--- src/rtl/lattice_stream_reader.sv ---
// Streams one LBM lattice frame from a banked BRAM onto an AXI4-Stream master, one node per beat.
// Optional SOF_TUSER_EN adds m_axis_tuser marking the node-0 beat.
module lattice_stream_reader #(
  parameter int DATA_WIDTH    = 16,
  parameter int NUM_DIR       = 9,
  parameter int DEPTH         = 2500,
  parameter int ADDRESS_WIDTH = 12,
  parameter int READ_LATENCY  = 1,
  localparam int W            = NUM_DIR*DATA_WIDTH,
  localparam int K            = W/8
) (
  input  logic                     clk,
  input  logic                     rst_n,
  input  logic                     frame_ready,
  output logic                     bram_rd_en,
  output logic [ADDRESS_WIDTH-1:0] bram_rd_addr,
  input  logic [W-1:0]             bram_rd_data,
  output logic [W-1:0]             m_axis_tdata,
  output logic                     m_axis_tvalid,
  input  logic                     m_axis_tready,
  output logic                     m_axis_tlast,
  output logic [K-1:0]             m_axis_tkeep,
`ifdef SOF_TUSER_EN
  output logic                     m_axis_tuser,
`endif
  output logic                     busy,
  output logic                     frame_done,
  output logic                     overrun
);

  localparam int FD = READ_LATENCY + 2;
  localparam int PW = $clog2(FD);
  localparam int CW = $clog2(FD+1) + 1;
`ifdef SOF_TUSER_EN
  localparam int FW = 2;
`else
  localparam int FW = 1;
`endif
  localparam logic [ADDRESS_WIDTH-1:0] LAST_ADDR = ADDRESS_WIDTH'(DEPTH-1);

  typedef enum logic [1:0] {IDLE, ISSUE, DRAIN} state_t;

  state_t                   state_q, state_d;
  logic [ADDRESS_WIDTH-1:0] cnt_q, cnt_d;
  logic                     done_q, ovr_q;

  // Delay line tags each read; flag bit 0 = last node, bit 1 = first node.
  logic [READ_LATENCY-1:0]          vld_pipe_q;
  logic [READ_LATENCY-1:0][FW-1:0]  flg_pipe_q;
  logic [FW-1:0]                    flg_in;

  logic [FD-1:0][FW+W-1:0] mem_q;
  logic [PW-1:0]           wr_ptr_q, rd_ptr_q;
  logic [CW-1:0]           fcnt_q, fcnt_d, infl;
  logic                    credit, push, pop, head_last;

  always_comb begin
    infl = '0;
    for (int i = 0; i < READ_LATENCY; i++) infl = infl + CW'(vld_pipe_q[i]);
  end

  assign credit = (infl + fcnt_q) < CW'(FD);

  always_comb begin
    flg_in    = '0;
    flg_in[0] = (cnt_q == LAST_ADDR);
`ifdef SOF_TUSER_EN
    flg_in[1] = (cnt_q == '0);
`endif
  end

  assign m_axis_tvalid = (fcnt_q != '0);
  assign head_last     = mem_q[rd_ptr_q][W];
  assign pop           = m_axis_tvalid && m_axis_tready;
  assign push          = vld_pipe_q[READ_LATENCY-1];

  always_comb begin
    state_d    = state_q;
    cnt_d      = cnt_q;
    bram_rd_en = 1'b0;
    case (state_q)
      IDLE: if (frame_ready) begin
        state_d = ISSUE;
        cnt_d   = '0;
      end
      ISSUE: if (credit) begin
        bram_rd_en = 1'b1;
        if (cnt_q == LAST_ADDR) begin
          cnt_d   = '0;
          state_d = DRAIN;
        end else begin
          cnt_d = cnt_q + 1'b1;
        end
      end
      DRAIN: if (pop && head_last) state_d = IDLE;
      default: state_d = IDLE;
    endcase
  end

  always_comb begin
    fcnt_d = fcnt_q;
    if (push && !pop) fcnt_d = fcnt_q + 1'b1;
    else if (!push && pop) fcnt_d = fcnt_q - 1'b1;
  end

  always_ff @(posedge clk) begin
    if (!rst_n) begin
      state_q    <= IDLE;
      cnt_q      <= '0;
      done_q     <= 1'b0;
      ovr_q      <= 1'b0;
      vld_pipe_q <= '0;
      flg_pipe_q <= '0;
      wr_ptr_q   <= '0;
      rd_ptr_q   <= '0;
      fcnt_q     <= '0;
    end else begin
      state_q       <= state_d;
      cnt_q         <= cnt_d;
      done_q        <= pop && head_last;
      if (frame_ready && state_q != IDLE) ovr_q <= 1'b1;
      vld_pipe_q[0] <= bram_rd_en;
      flg_pipe_q[0] <= flg_in;
      for (int i = 1; i < READ_LATENCY; i++) begin
        vld_pipe_q[i] <= vld_pipe_q[i-1];
        flg_pipe_q[i] <= flg_pipe_q[i-1];
      end
      if (push) wr_ptr_q <= (wr_ptr_q == PW'(FD-1)) ? '0 : wr_ptr_q + 1'b1;
      if (pop)  rd_ptr_q <= (rd_ptr_q == PW'(FD-1)) ? '0 : rd_ptr_q + 1'b1;
      fcnt_q        <= fcnt_d;
    end
  end

  // Payload storage needs no reset; validity lives in fcnt_q.
  always_ff @(posedge clk) begin
    if (push) mem_q[wr_ptr_q] <= {flg_pipe_q[READ_LATENCY-1], bram_rd_data};
  end

  assign bram_rd_addr = cnt_q;
  assign m_axis_tdata = mem_q[rd_ptr_q][W-1:0];
  assign m_axis_tlast = m_axis_tvalid && head_last;
  assign m_axis_tkeep = m_axis_tvalid ? {K{1'b1}} : {K{1'b0}};
`ifdef SOF_TUSER_EN
  assign m_axis_tuser = m_axis_tvalid && mem_q[rd_ptr_q][W+1];
`endif
  assign busy       = (state_q != IDLE);
  assign frame_done = done_q;
  assign overrun    = ovr_q;

endmodule

--- config.mk ---
export PLATFORM = asap7
export DESIGN_NAME = lattice_stream_reader
export DESIGN_NICKNAME = d
export VERILOG_FILES = /design/src/rtl/lattice_stream_reader.sv
export SDC_FILE = /design/constraint.sdc
export NUM_CORES = 1
export LEC_CHECK = 0
export BUFFER_PORTS_ARGS = -buffer_cell BUFx2_ASAP7_75t_R
export CAP_MARGIN = 25
export CORE_MARGIN = 1.2
export CORE_UTILIZATION = 41
export CORNER = TC
export DETAILED_ROUTE_END_ITERATION = 12
export HOLD_SLACK_MARGIN = 12.0
export MAX_ROUTING_LAYER = M5
export PLACE_DENSITY = 0.67
export SYNTH_ARGS = -nofsm -noshare
export SYNTH_HDL_FRONTEND = slang
export SYNTH_SLANG_ARGS = --single-unit
--- constraint.sdc ---
# times in ps, capacitances in fF
create_clock -name clk -period 790 [get_ports clk]
set_input_delay 79 -clock clk [delete_from_list [all_inputs] [get_ports clk]]
set_output_delay 79 -clock clk [all_outputs]
set_load 1 [all_outputs]
==> impl_metrics.toml, run 1 <==
[outcome]
status = "finished with violations"
violations = "max-slew violations"

[timing]
period_share_pct = 83.6
finalSetupViolations = 0
rsz0062_at_grt = "false"
worst_slew_pin_slew_ps = 329
finalSetupTns_ps = 0
clock_skew_ps = 10.9
slew_headroom_pct = -2.68
finalCriticalPeriod_ps = 660
max_freq_mhz = 1510
final_hold_viol_count = 0
drv_slew = 16
fin_ws_ps = 130

[synth]
synth_ff_type = "DFFHQNx1"
async_flop_share_pct = 0
synth_most_common_cell = "DFFHQNx1"
ys_top_cells_by_area = "DFFHQNx1 47%, AO21x1 14%, NOR2x1 14%"
synth-seq-cells = 460
synth_area_per_cell_um2 = 0.128
synth_cell_types = 24
synthCells = 2219
ys_top_cells_by_count = "460 x DFFHQNx1, 441 x AO21x1, 441 x NOR2x1"
syn-cell-area_um2 = 284
synth-warning-count = 1
netlist.area_leader.share_pct = 47.2
syn_nets = 2367
ys_seq_area_share_pct = 47.2
synth_top_area_cell = "DFFHQNx1"

[detailed_routing]
ant_nets = 0
drc = 0
drt_iter0_markers = 425
first_pass_iters = 4
wirelength_mm = 6.19
wl_per_cell_um = 2.18
route.vias.total = 19831
viasPerCell = 6.99

[clocking]
cts_resized = 0
cts-htree-levels = 1
cts_setup_buffers = 0
clkLatencyLatePin_ps = 99
max-clock-path-buffers = 3
cts_root_buf = "BUFx8"
clock_sinks = 460
clk_pin_slew_worst_paths_ps = 26
cts_tree = "done"
holdBufCountCts = 164
numCtsBuffers = 25

[critical_path]
cp.required_ps = 711
cp_max_fo = 145
arrival_ps = 581
r2r_cells = 6
r2r-end = "state_q[1]$_SDFFE_PN0P_"
cp-end-kind = "output port"
ff2ff_setup_slack_ps = 333
startpoint_type = "flip-flop"
worstSetupPathType = "reg -> out"
r2r_start = "rd_ptr_q[0]$_SDFFE_PN0P_"

[power]
seqPwrFrac_pct = 44.5
p_clk_share_pct = 20.8
power_mw = 2.44
power_density_nw_per_um2 = 7450
power.switching_uw = 747
comb_power_share_pct = 34.7
p_leak_nw = 286
internal-power_mw = 1.69
ir_worst_vdd_mv = 2.90
switching_share_pct = 30.7

[global_route]
grt_pass1_vias = 18772
grt_max_degree = 146
overflow = 0
grt_pass1_wl_mm = 9.63
grt_usage_pct = 11.3

[job]
drv_cap = 0

[floorplanning]
die_w_um = 28.7
placementRows = 96
ios = 328
die_h_um = 28.7
start_util_pct = 41.8
dieArea_um2 = 825
core_area_um2 = 680

[hold_path]
min_to = "mem_q[331]$_DFFE_PP_"
min_path_type = "in -> reg"
hp-start = "bram_rd_data[41]"
hold_depth = 3

[layout]
final_core_util_pct = 48.1
syn2layout_area_growth_pct = 15.1
nFillCells = 3236
diodes = 0
nets = 2727
seq_area_um2 = 134
multi_input_area_um2 = 128
drive_above_1_share_pct = 23.0

[placement]
pre_cts_slack_ps = 265
place_congestion = 0.598
io_buffers = 327
dp_hpwl_mm = 4.06
==> power groups by stage <==
| stage | clock network [mW] | registers [mW] | logic (mW) |
|---|---|---|---|
| floorplan | 0 | 1.08 | 0.616 |
| global placement | 0 | 1.11 | 0.825 |
| detailed placement | 0 | 1.11 | 0.830 |
| CTS | 0.512 | 1.08 | 0.849 |
| global route | 0.532 | 1.09 | 0.892 |
| finish | 0.507 | 1.08 | 0.846 |
==> registers in the layout, summed over array words and instances (netlist names) <==
signal        flops
push              1
mem_q           435
frame_done        1
fcnt_q            3
bram_rd_addr     12
flg_pipe_q        1
rd_ptr_q          2
state_q           2
wr_ptr_q          2
overrun           1
==> critical path: stages (launching register included) <==
cell	delay (ps)
DFFHQNx3	128
INVx4	95
NOR2x1	32
BUFx6f	55
AO32x1	77
BUFx2	24
==> cell families (layout without fill, tap and decap cells) <==
| family | Yosys count | after routing | share of synthesized area, % |
|---|---|---|---|
| flops | 460 | 460 | 47.2 |
| simple gates | 790 | 790 | 24.4 |
| compound gates | 612 | 612 | 20.5 |
| xor+xnor | 4 | 4 | 0.226 |
| buf+inv | 353 | 730 | 7.61 |
==> area by class of cell <==
cell class / instances / area share, %
inverters: 169 / 2.27
clock inverters: 7 / 0.178
clock buffers: 37 / 3.02
repair buffers: 517 / 12.1
well taps: 241 / 2.15
multi-input cells: 1406 / 39.3
flip-flops and latches: 460 / 41.0
==> metal layers <==
layer | vias to the layer above | GRT usage, % | wire length (um)
M3 | 1085 | 17.6 | 2930
M4 | 235 | 2.28 | 546
M7 | - | - | 0
M1 | 7995 | - | -
M5 | 0 | 2.38 | 269
M6 | 0 | - | 0
M2 | 10516 | 20.0 | 2450
==> layout by cell type, fill, tap and decap left out, types with 4 or more instances in the layout <==
cell type / Yosys / layout
INVx1: 169 / 168
OR3x1: 9 / 9
XNOR2x2: 4 / 4
BUFx3: 39 / 12
BUFx4f: 2 / 4
NOR2x1: 441 / 441
NAND2x1: 300 / 300
OAI21x1: 8 / 8
BUFx2: 141 / 494
OA211x2: 5 / 5
BUFx24: 0 / 4
BUFx16f: 0 / 22
AO21x1: 441 / 441
DFFHQNx1: 460 / 458
BUFx10: 0 / 6
AO32x1: 147 / 147
OA21x2: 10 / 10
OR4x1: 4 / 4
AND2x2: 10 / 10
BUFx6f: 2 / 9
INVx3: 0 / 6
AND3x1: 17 / 17
==> through the flow <==
step | instance area, um2 | hold slack (ps) | instances
after global placement | 304 | 67.9 | 2626
after CTS | 326 | 12.0 | 2834
after floorplan | 284 | 66.1 | 2219
after global routing | 327 | 12.6 | 2837
final | 327 | 16.8 | 2837
after detailed placement | 304 | 67.2 | 2626
==> worst max path at each step <==
stage	from	to	slack (ps)
after CTS	rd_ptr_q[0]$_SDFFE_PN0P_	m_axis_tdata[48]	158
after floorplan	rd_ptr_q[0]$_SDFFE_PN0P_	m_axis_tdata[100]	485
after detailed placement	rd_ptr_q[0]$_SDFFE_PN0P_	m_axis_tdata[48]	265
after global placement	rd_ptr_q[0]$_SDFFE_PN0P_	m_axis_tdata[48]	264
final	rd_ptr_q[0]$_SDFFE_PN0P_	m_axis_tdata[48]	130
after global routing	rd_ptr_q[0]$_SDFFE_PN0P_	m_axis_tdata[72]	117
Power figures use the tool's default switching activity.
==> run 2: changes to the inputs <==
--- a/config.mk
+++ b/config.mk
@@ -13,7 +13,7 @@
 export DETAILED_ROUTE_END_ITERATION = 12
 export HOLD_SLACK_MARGIN = 12.0
 export MAX_ROUTING_LAYER = M5
-export PLACE_DENSITY = 0.67
+export PLACE_DENSITY = 0.69
 export SYNTH_ARGS = -nofsm -noshare
 export SYNTH_HDL_FRONTEND = slang
 export SYNTH_SLANG_ARGS = --single-unit
==> constraint.sdc (replaced) <==
# times in ps, capacitances in fF
create_clock -name clk -period 560 [get_ports clk]
set_input_delay 56 -clock clk [delete_from_list [all_inputs] [get_ports clk]]
set_output_delay 56 -clock clk [all_outputs]
set_load 1 [all_outputs]
==> impl_metrics.toml, run 2 (synthesis results as in run 1) <==
[timing]
drv_slew = 49
clock_skew_ps = 10.9
fin_ws_ps = -11.5
final_hold_viol_count = 0
worst_slew_pin_slew_ps = 449
slew_headroom_pct = -40.4
finalSetupViolations = 18
max_freq_mhz = 1750
finalCriticalPeriod_ps = 572
period_share_pct = 102

[outcome]
status = "finished with violations"
violations = "max-slew violations, negative setup slack"

[floorplanning]
start_util_pct = 41.8
dieArea_um2 = 825
die_w_um = 28.7
ios = 328
core_area_um2 = 680
die_h_um = 28.7
placementRows = 96

[critical_path]
startpoint_type = "flip-flop"
cp_slowest_cell = "DFFHQNx3"
crit_path_cell_trace = "BUFx3, INVx4, BUFx6f, NAND2x1, AO32x1, BUFx2"
arrival_ps = 516
worstSetupPathType = "reg -> out"
ff2ff_setup_slack_ps = 156
r2r-end = "mem_q[200]$_DFFE_PP_"
r2r_cells = 6
cpPeakStageDelay_ps = 75
r2r_start = "push$_SDFF_PN0_"
critical_path_buf_inv_count = 4
cp-end-kind = "output port"
cp_max_fo = 83
cp_top_family = "buffers and inverters"
cp.required_ps = 504

[detailed_routing]
first_pass_iters = 4
drt_iter0_markers = 470
ant_nets = 0
wl_per_cell_um = 2.08
wirelength_mm = 6.65
drc = 0
viasPerCell = 6.82
route.vias.total = 21817

[clocking]
cts_root_buf = "BUFx8"
clkLatencyLatePin_ps = 98
cts_tree = "done"
cts_resized = 0
clk_pin_slew_worst_paths_ps = 18
clock_sinks = 460
numCtsBuffers = 26
cts-htree-levels = 1
max-clock-path-buffers = 3

[job]
drv_cap = 0

[placement]
io_buffers = 327
dp_hpwl_mm = 4.13
pre_cts_slack_ps = 172
place_congestion = 0.616

[global_route]
grt_usage_pct = 12.1
grt_max_degree = 107
overflow = 0
grt_pass1_wl_mm = 10.4
grt_pass1_vias = 20982

[power]
p_leak_nw = 316
power_density_nw_per_um2 = 10100
power_mw = 3.57
ir_worst_vdd_mv = 4.04

[layout]
final_common_cell = "BUFx2"
nets = 3087
syn2layout_area_growth_pct = 24.7
nFillCells = 3133
diodes = 0
largest_reg_flops = 435
final_cell_mix = "838 x BUFx2, 458 x DFFHQNx1, 441 x NOR2x1, 441 x AO21x1, 300 x NAND2x1"
top_register = "mem_q"
drive_above_1_share_pct = 32.4

[hold_path]
min_path_type = "in -> reg"
hp-start = "bram_rd_data[41]"
min_to = "mem_q[331]$_DFFE_PP_"
hold_depth = 4
## run 2: changes by cell type in the layout (fill, tap and decap cells not counted)
cell | before | now
BUFx2 | 494 | 838
BUFx3 | 12 | 26
BUFx10 | 6 | 12
BUFx6f | 9 | 6
BUFx16f | 22 | 24
BUFx24 | 4 | 2
INVx3 | 6 | 4
BUFx4f | 4 | 5
CKINVDCx12 | 0 | 1
INVx6 | 0 | 1
INVx8 | 1 | 0
## run 2: area by class of cell
type	count	area, um2	share of cell area, %
clock buffer	40	10.4	2.94
clock inverter	6	0.787	0.222
inverter	169	7.44	2.10
multi-input combinational	1406	128	36.2
sequential	460	134	37.9
tap	241	7.03	1.98
timing repair buffer	876	66.0	18.6
## run 2: per-layer routing
metal | vias to the layer above | track usage [%] | wire, um
M1 | 8716 | - | -
M4 | 249 | 2.20 | 593
M2 | 11584 | 21.0 | 2520
M7 | - | - | 0
M6 | 0 | - | 0
M3 | 1268 | 19.8 | 3270
M5 | 0 | 2.19 | 267
## run 2: timing repair
item	4_1_cts	5_1_grt
setup buffers	0	5
hold buffers	483	26
endpoints found under the setup margin	0	18
hold endpoints to repair	446	56
## run 2: worst reg2reg max path: cells and delay by family (launching register included)
kind                   cells  stage delay [ps]
AND/OR/NAND/NOR            2              147
buffers and inverters      3              143
flip-flops                 1               81
AO/OA/AOI/OAI              1               24
## run 2: metrics by stage
stage | util (%) | instance area, um2 | std cells | TNS [ps] | hold slack, ps
after floorplan | - | 284 | 2219 | 0 | 57.9
after global routing | 52.1 | 354 | 3198 | -2.32 | 12.0
after global placement | 44.8 | 305 | 2637 | 0 | 67.5
final | 52.1 | 354 | 3198 | -104 | 17.1
after detailed placement | 44.8 | 305 | 2637 | 0 | 67.9
after CTS | 51.7 | 351 | 3166 | 0 | 12.0
## run 2: how the worst max path moves through the flow
stage	from	to	slack, ps	depth (start not counted)
CTS	rd_ptr_q[0]$_SDFFE_PN0P_	m_axis_tlast	66	5
detailed placement	rd_ptr_q[0]$_SDFFE_PN0P_	m_axis_tdata[62]	172	5
finish	rd_ptr_q[0]$_SDFFE_PN0P_	m_axis_tdata[56]	-12	6
global route	rd_ptr_q[0]$_SDFFE_PN0P_	m_axis_tdata[73]	-2	6
global placement	rd_ptr_q[0]$_SDFFE_PN0P_	m_axis_tlast	171	5
floorplan	rd_ptr_q[0]$_SDFFE_PN0P_	m_axis_tdata[100]	278	7
## run 2: power breakdown
group	leakage, nW	internal, mW	switching (mW)
combinational	196	0.748	0.565
sequential	104	1.34	0.181
clock	16.8	0.393	0.346
total	316	2.48	1.09
==> run 3: changes to the inputs <==
--- a/config.mk
+++ b/config.mk
@@ -5,6 +5,7 @@
 export SDC_FILE = /design/constraint.sdc
 export NUM_CORES = 1
 export LEC_CHECK = 0
+export ABC_AREA = 1
 export BUFFER_PORTS_ARGS = -buffer_cell BUFx2_ASAP7_75t_R
 export CAP_MARGIN = 25
 export CORE_MARGIN = 1.2
==> impl_metrics.toml, run 3 <==
[hold_path]
min_path_type = "in -> reg"

[layout]
final_common_cell = "BUFx2"
stdcell_area_um2 = 356
syn2layout_area_growth_pct = 21.9
largest_reg_flops = 435
diodes = 0
top_register = "mem_q"
final_cell_mix = "785 x BUFx2, 460 x NOR2x1, 460 x DFFHQNx1"
nets = 3080
drive_above_1_share_pct = 35.7

[timing]
finalSetupTns_ps = 0
rsz0062_at_grt = "false"
finalCriticalPeriod_ps = 482
worst_slew_pin_slew_ps = 278
final_hold_viol_count = 0
finalSetupViolations = 0
drv_slew = 0
clock_skew_ps = 14.4
slew_headroom_pct = 13.0
period_share_pct = 86.0
max_freq_mhz = 2080

[critical_path]
startpoint_type = "flip-flop"
arrival_ps = 426
cp-end-kind = "output port"
cp_slowest_cell = "NAND2x2"
cpPeakStageDelay_ps = 88
crit_path_cell_trace = "NAND2x2, BUFx3, NOR2x1, AO221x1, BUFx2"
cp_max_fo = 25
cp_top_family = "simple AND/OR/NAND/NOR gates"
cp.required_ps = 504
critical_path_buf_inv_count = 2
worstSetupPathType = "reg -> out"

[synth]
synth-seq-cells = 460
ys_top_cells_by_area = "DFFHQNx1 46%, NOR2x1 14%, AO21x1 8.9%"
synth_cell_types = 29
ys_top_cells_by_count = "460 x DFFHQNx1, 460 x NOR2x1, 318 x INVx1"
synth_ff_type = "DFFHQNx1"
syn_nets = 2401
async_flop_share_pct = 0
synthCells = 2253
synth_area_per_cell_um2 = 0.130
synth-warning-count = 1
netlist.area_leader.share_pct = 45.9
synth_top_area_cell = "DFFHQNx1"
ys_seq_area_share_pct = 45.9
syn-cell-area_um2 = 292

[outcome]
status = "complete, no violations"

[clocking]
clkLatencyLatePin_ps = 103
cts-htree-levels = 1
cts_tree = "done"
numCtsBuffers = 26
cts_setup_buffers = 0
clk_pin_slew_worst_paths_ps = 18
cts_root_buf = "BUFx8"
cts_resized = 0
holdBufCountCts = 437
clock_sinks = 460
max-clock-path-buffers = 3

[power]
power_density_nw_per_um2 = 12600
p_leak_nw = 304
ir_worst_vdd_mv = 5.23

[detailed_routing]
drc = 0
route.vias.total = 20872
wirelength_mm = 6.24
viasPerCell = 6.53
first_pass_iters = 7
drt_iter0_markers = 522
wl_per_cell_um = 1.95
ant_nets = 0

[floorplanning]
start_util_pct = 41.5
dieArea_um2 = 847
ios = 328
die_w_um = 29.1
core_area_um2 = 704
placementRows = 98
die_h_um = 29.1

[global_route]
overflow = 0
grt_pass1_vias = 20173
grt_max_degree = 146
grt_pass1_wl_mm = 9.89
grt_usage_pct = 11.1

[job]
drv_cap = 0

[placement]
io_buffers = 327
place_congestion = 0.594
dp_hpwl_mm = 4.05
dpl-instance-area_um2 = 311
-- run 3: layer usage --
| layer | wire length, um | GRT usage, % |
|---|---|---|
| M3 | 3020 | 17.6 |
| M5 | 258 | 2.28 |
| M4 | 489 | 1.85 |
| M6 | 0 | - |
| M2 | 2470 | 19.8 |
| M7 | 0 | - |
-- run 3: worst paths after layout --
kind / cells past startpoint / slack, ps / startpoint / end
max: 5 / 78 / rd_ptr_q[0]$_SDFFE_PN0P_ / m_axis_tdata[113]
min: 4 / 17 / bram_rd_data[13] / mem_q[303]$_DFFE_PP_
max reg2reg: 6 / 179 / push$_SDFF_PN0_ / mem_q[344]$_DFFE_PP_
min reg2reg: 2 / 66 / mem_q[22]$_DFFE_PP_ / mem_q[22]$_DFFE_PP_
-- run 3: power breakdown --
group | total (mW) | switching [mW] | internal [mW]
Combinational | 1.82 | 0.803 | 1.01
Clock | 0.792 | 0.345 | 0.447
Sequential | 1.88 | 0.256 | 1.62
-- run 3: cell families after synthesis --
group | share of synthesized area (%)
AO/OA/AOI/OAI | 22.7
XOR/XNOR | 0.219
flip-flops | 45.9
AND/OR/NAND/NOR | 20.6
buffers and inverters | 10.6
-- run 3: layout make-up --
class | instances | area (um2)
clock buffer | 42 | 11.7
fill | 3334 | 348
inverter | 329 | 14.6
timing repair buffer | 816 | 60.7
sequential | 460 | 134
tap | 246 | 7.17
multi-input combinational | 1299 | 127
clock inverter | 5 | 0.773
-- run 3: stage by stage --
stage | hold WS (ps) | utilization (%) | total power, mW | worst slack (ps) | instances
after CTS | 12.2 | 50.4 | 4.50 | 63.9 | 3179
after global routing | 12.1 | 50.6 | 4.65 | 58.3 | 3197
after global placement | 65.4 | 44.1 | 3.62 | 191 | 2695
final | 17.4 | 50.6 | 4.48 | 78.3 | 3197
after detailed placement | 65.4 | 44.1 | 3.64 | 188 | 2695
after floorplan | 61.4 | - | 3.16 | 296 | 2253
-- run 3: worst reg2reg max path: stages (launching register included) --
cell and delay [ps]:
DFFHQNx1 87, INVx4 28, AND3x4 80, BUFx6f 68, NOR2x1 59, AO21x1 26, BUFx2 19
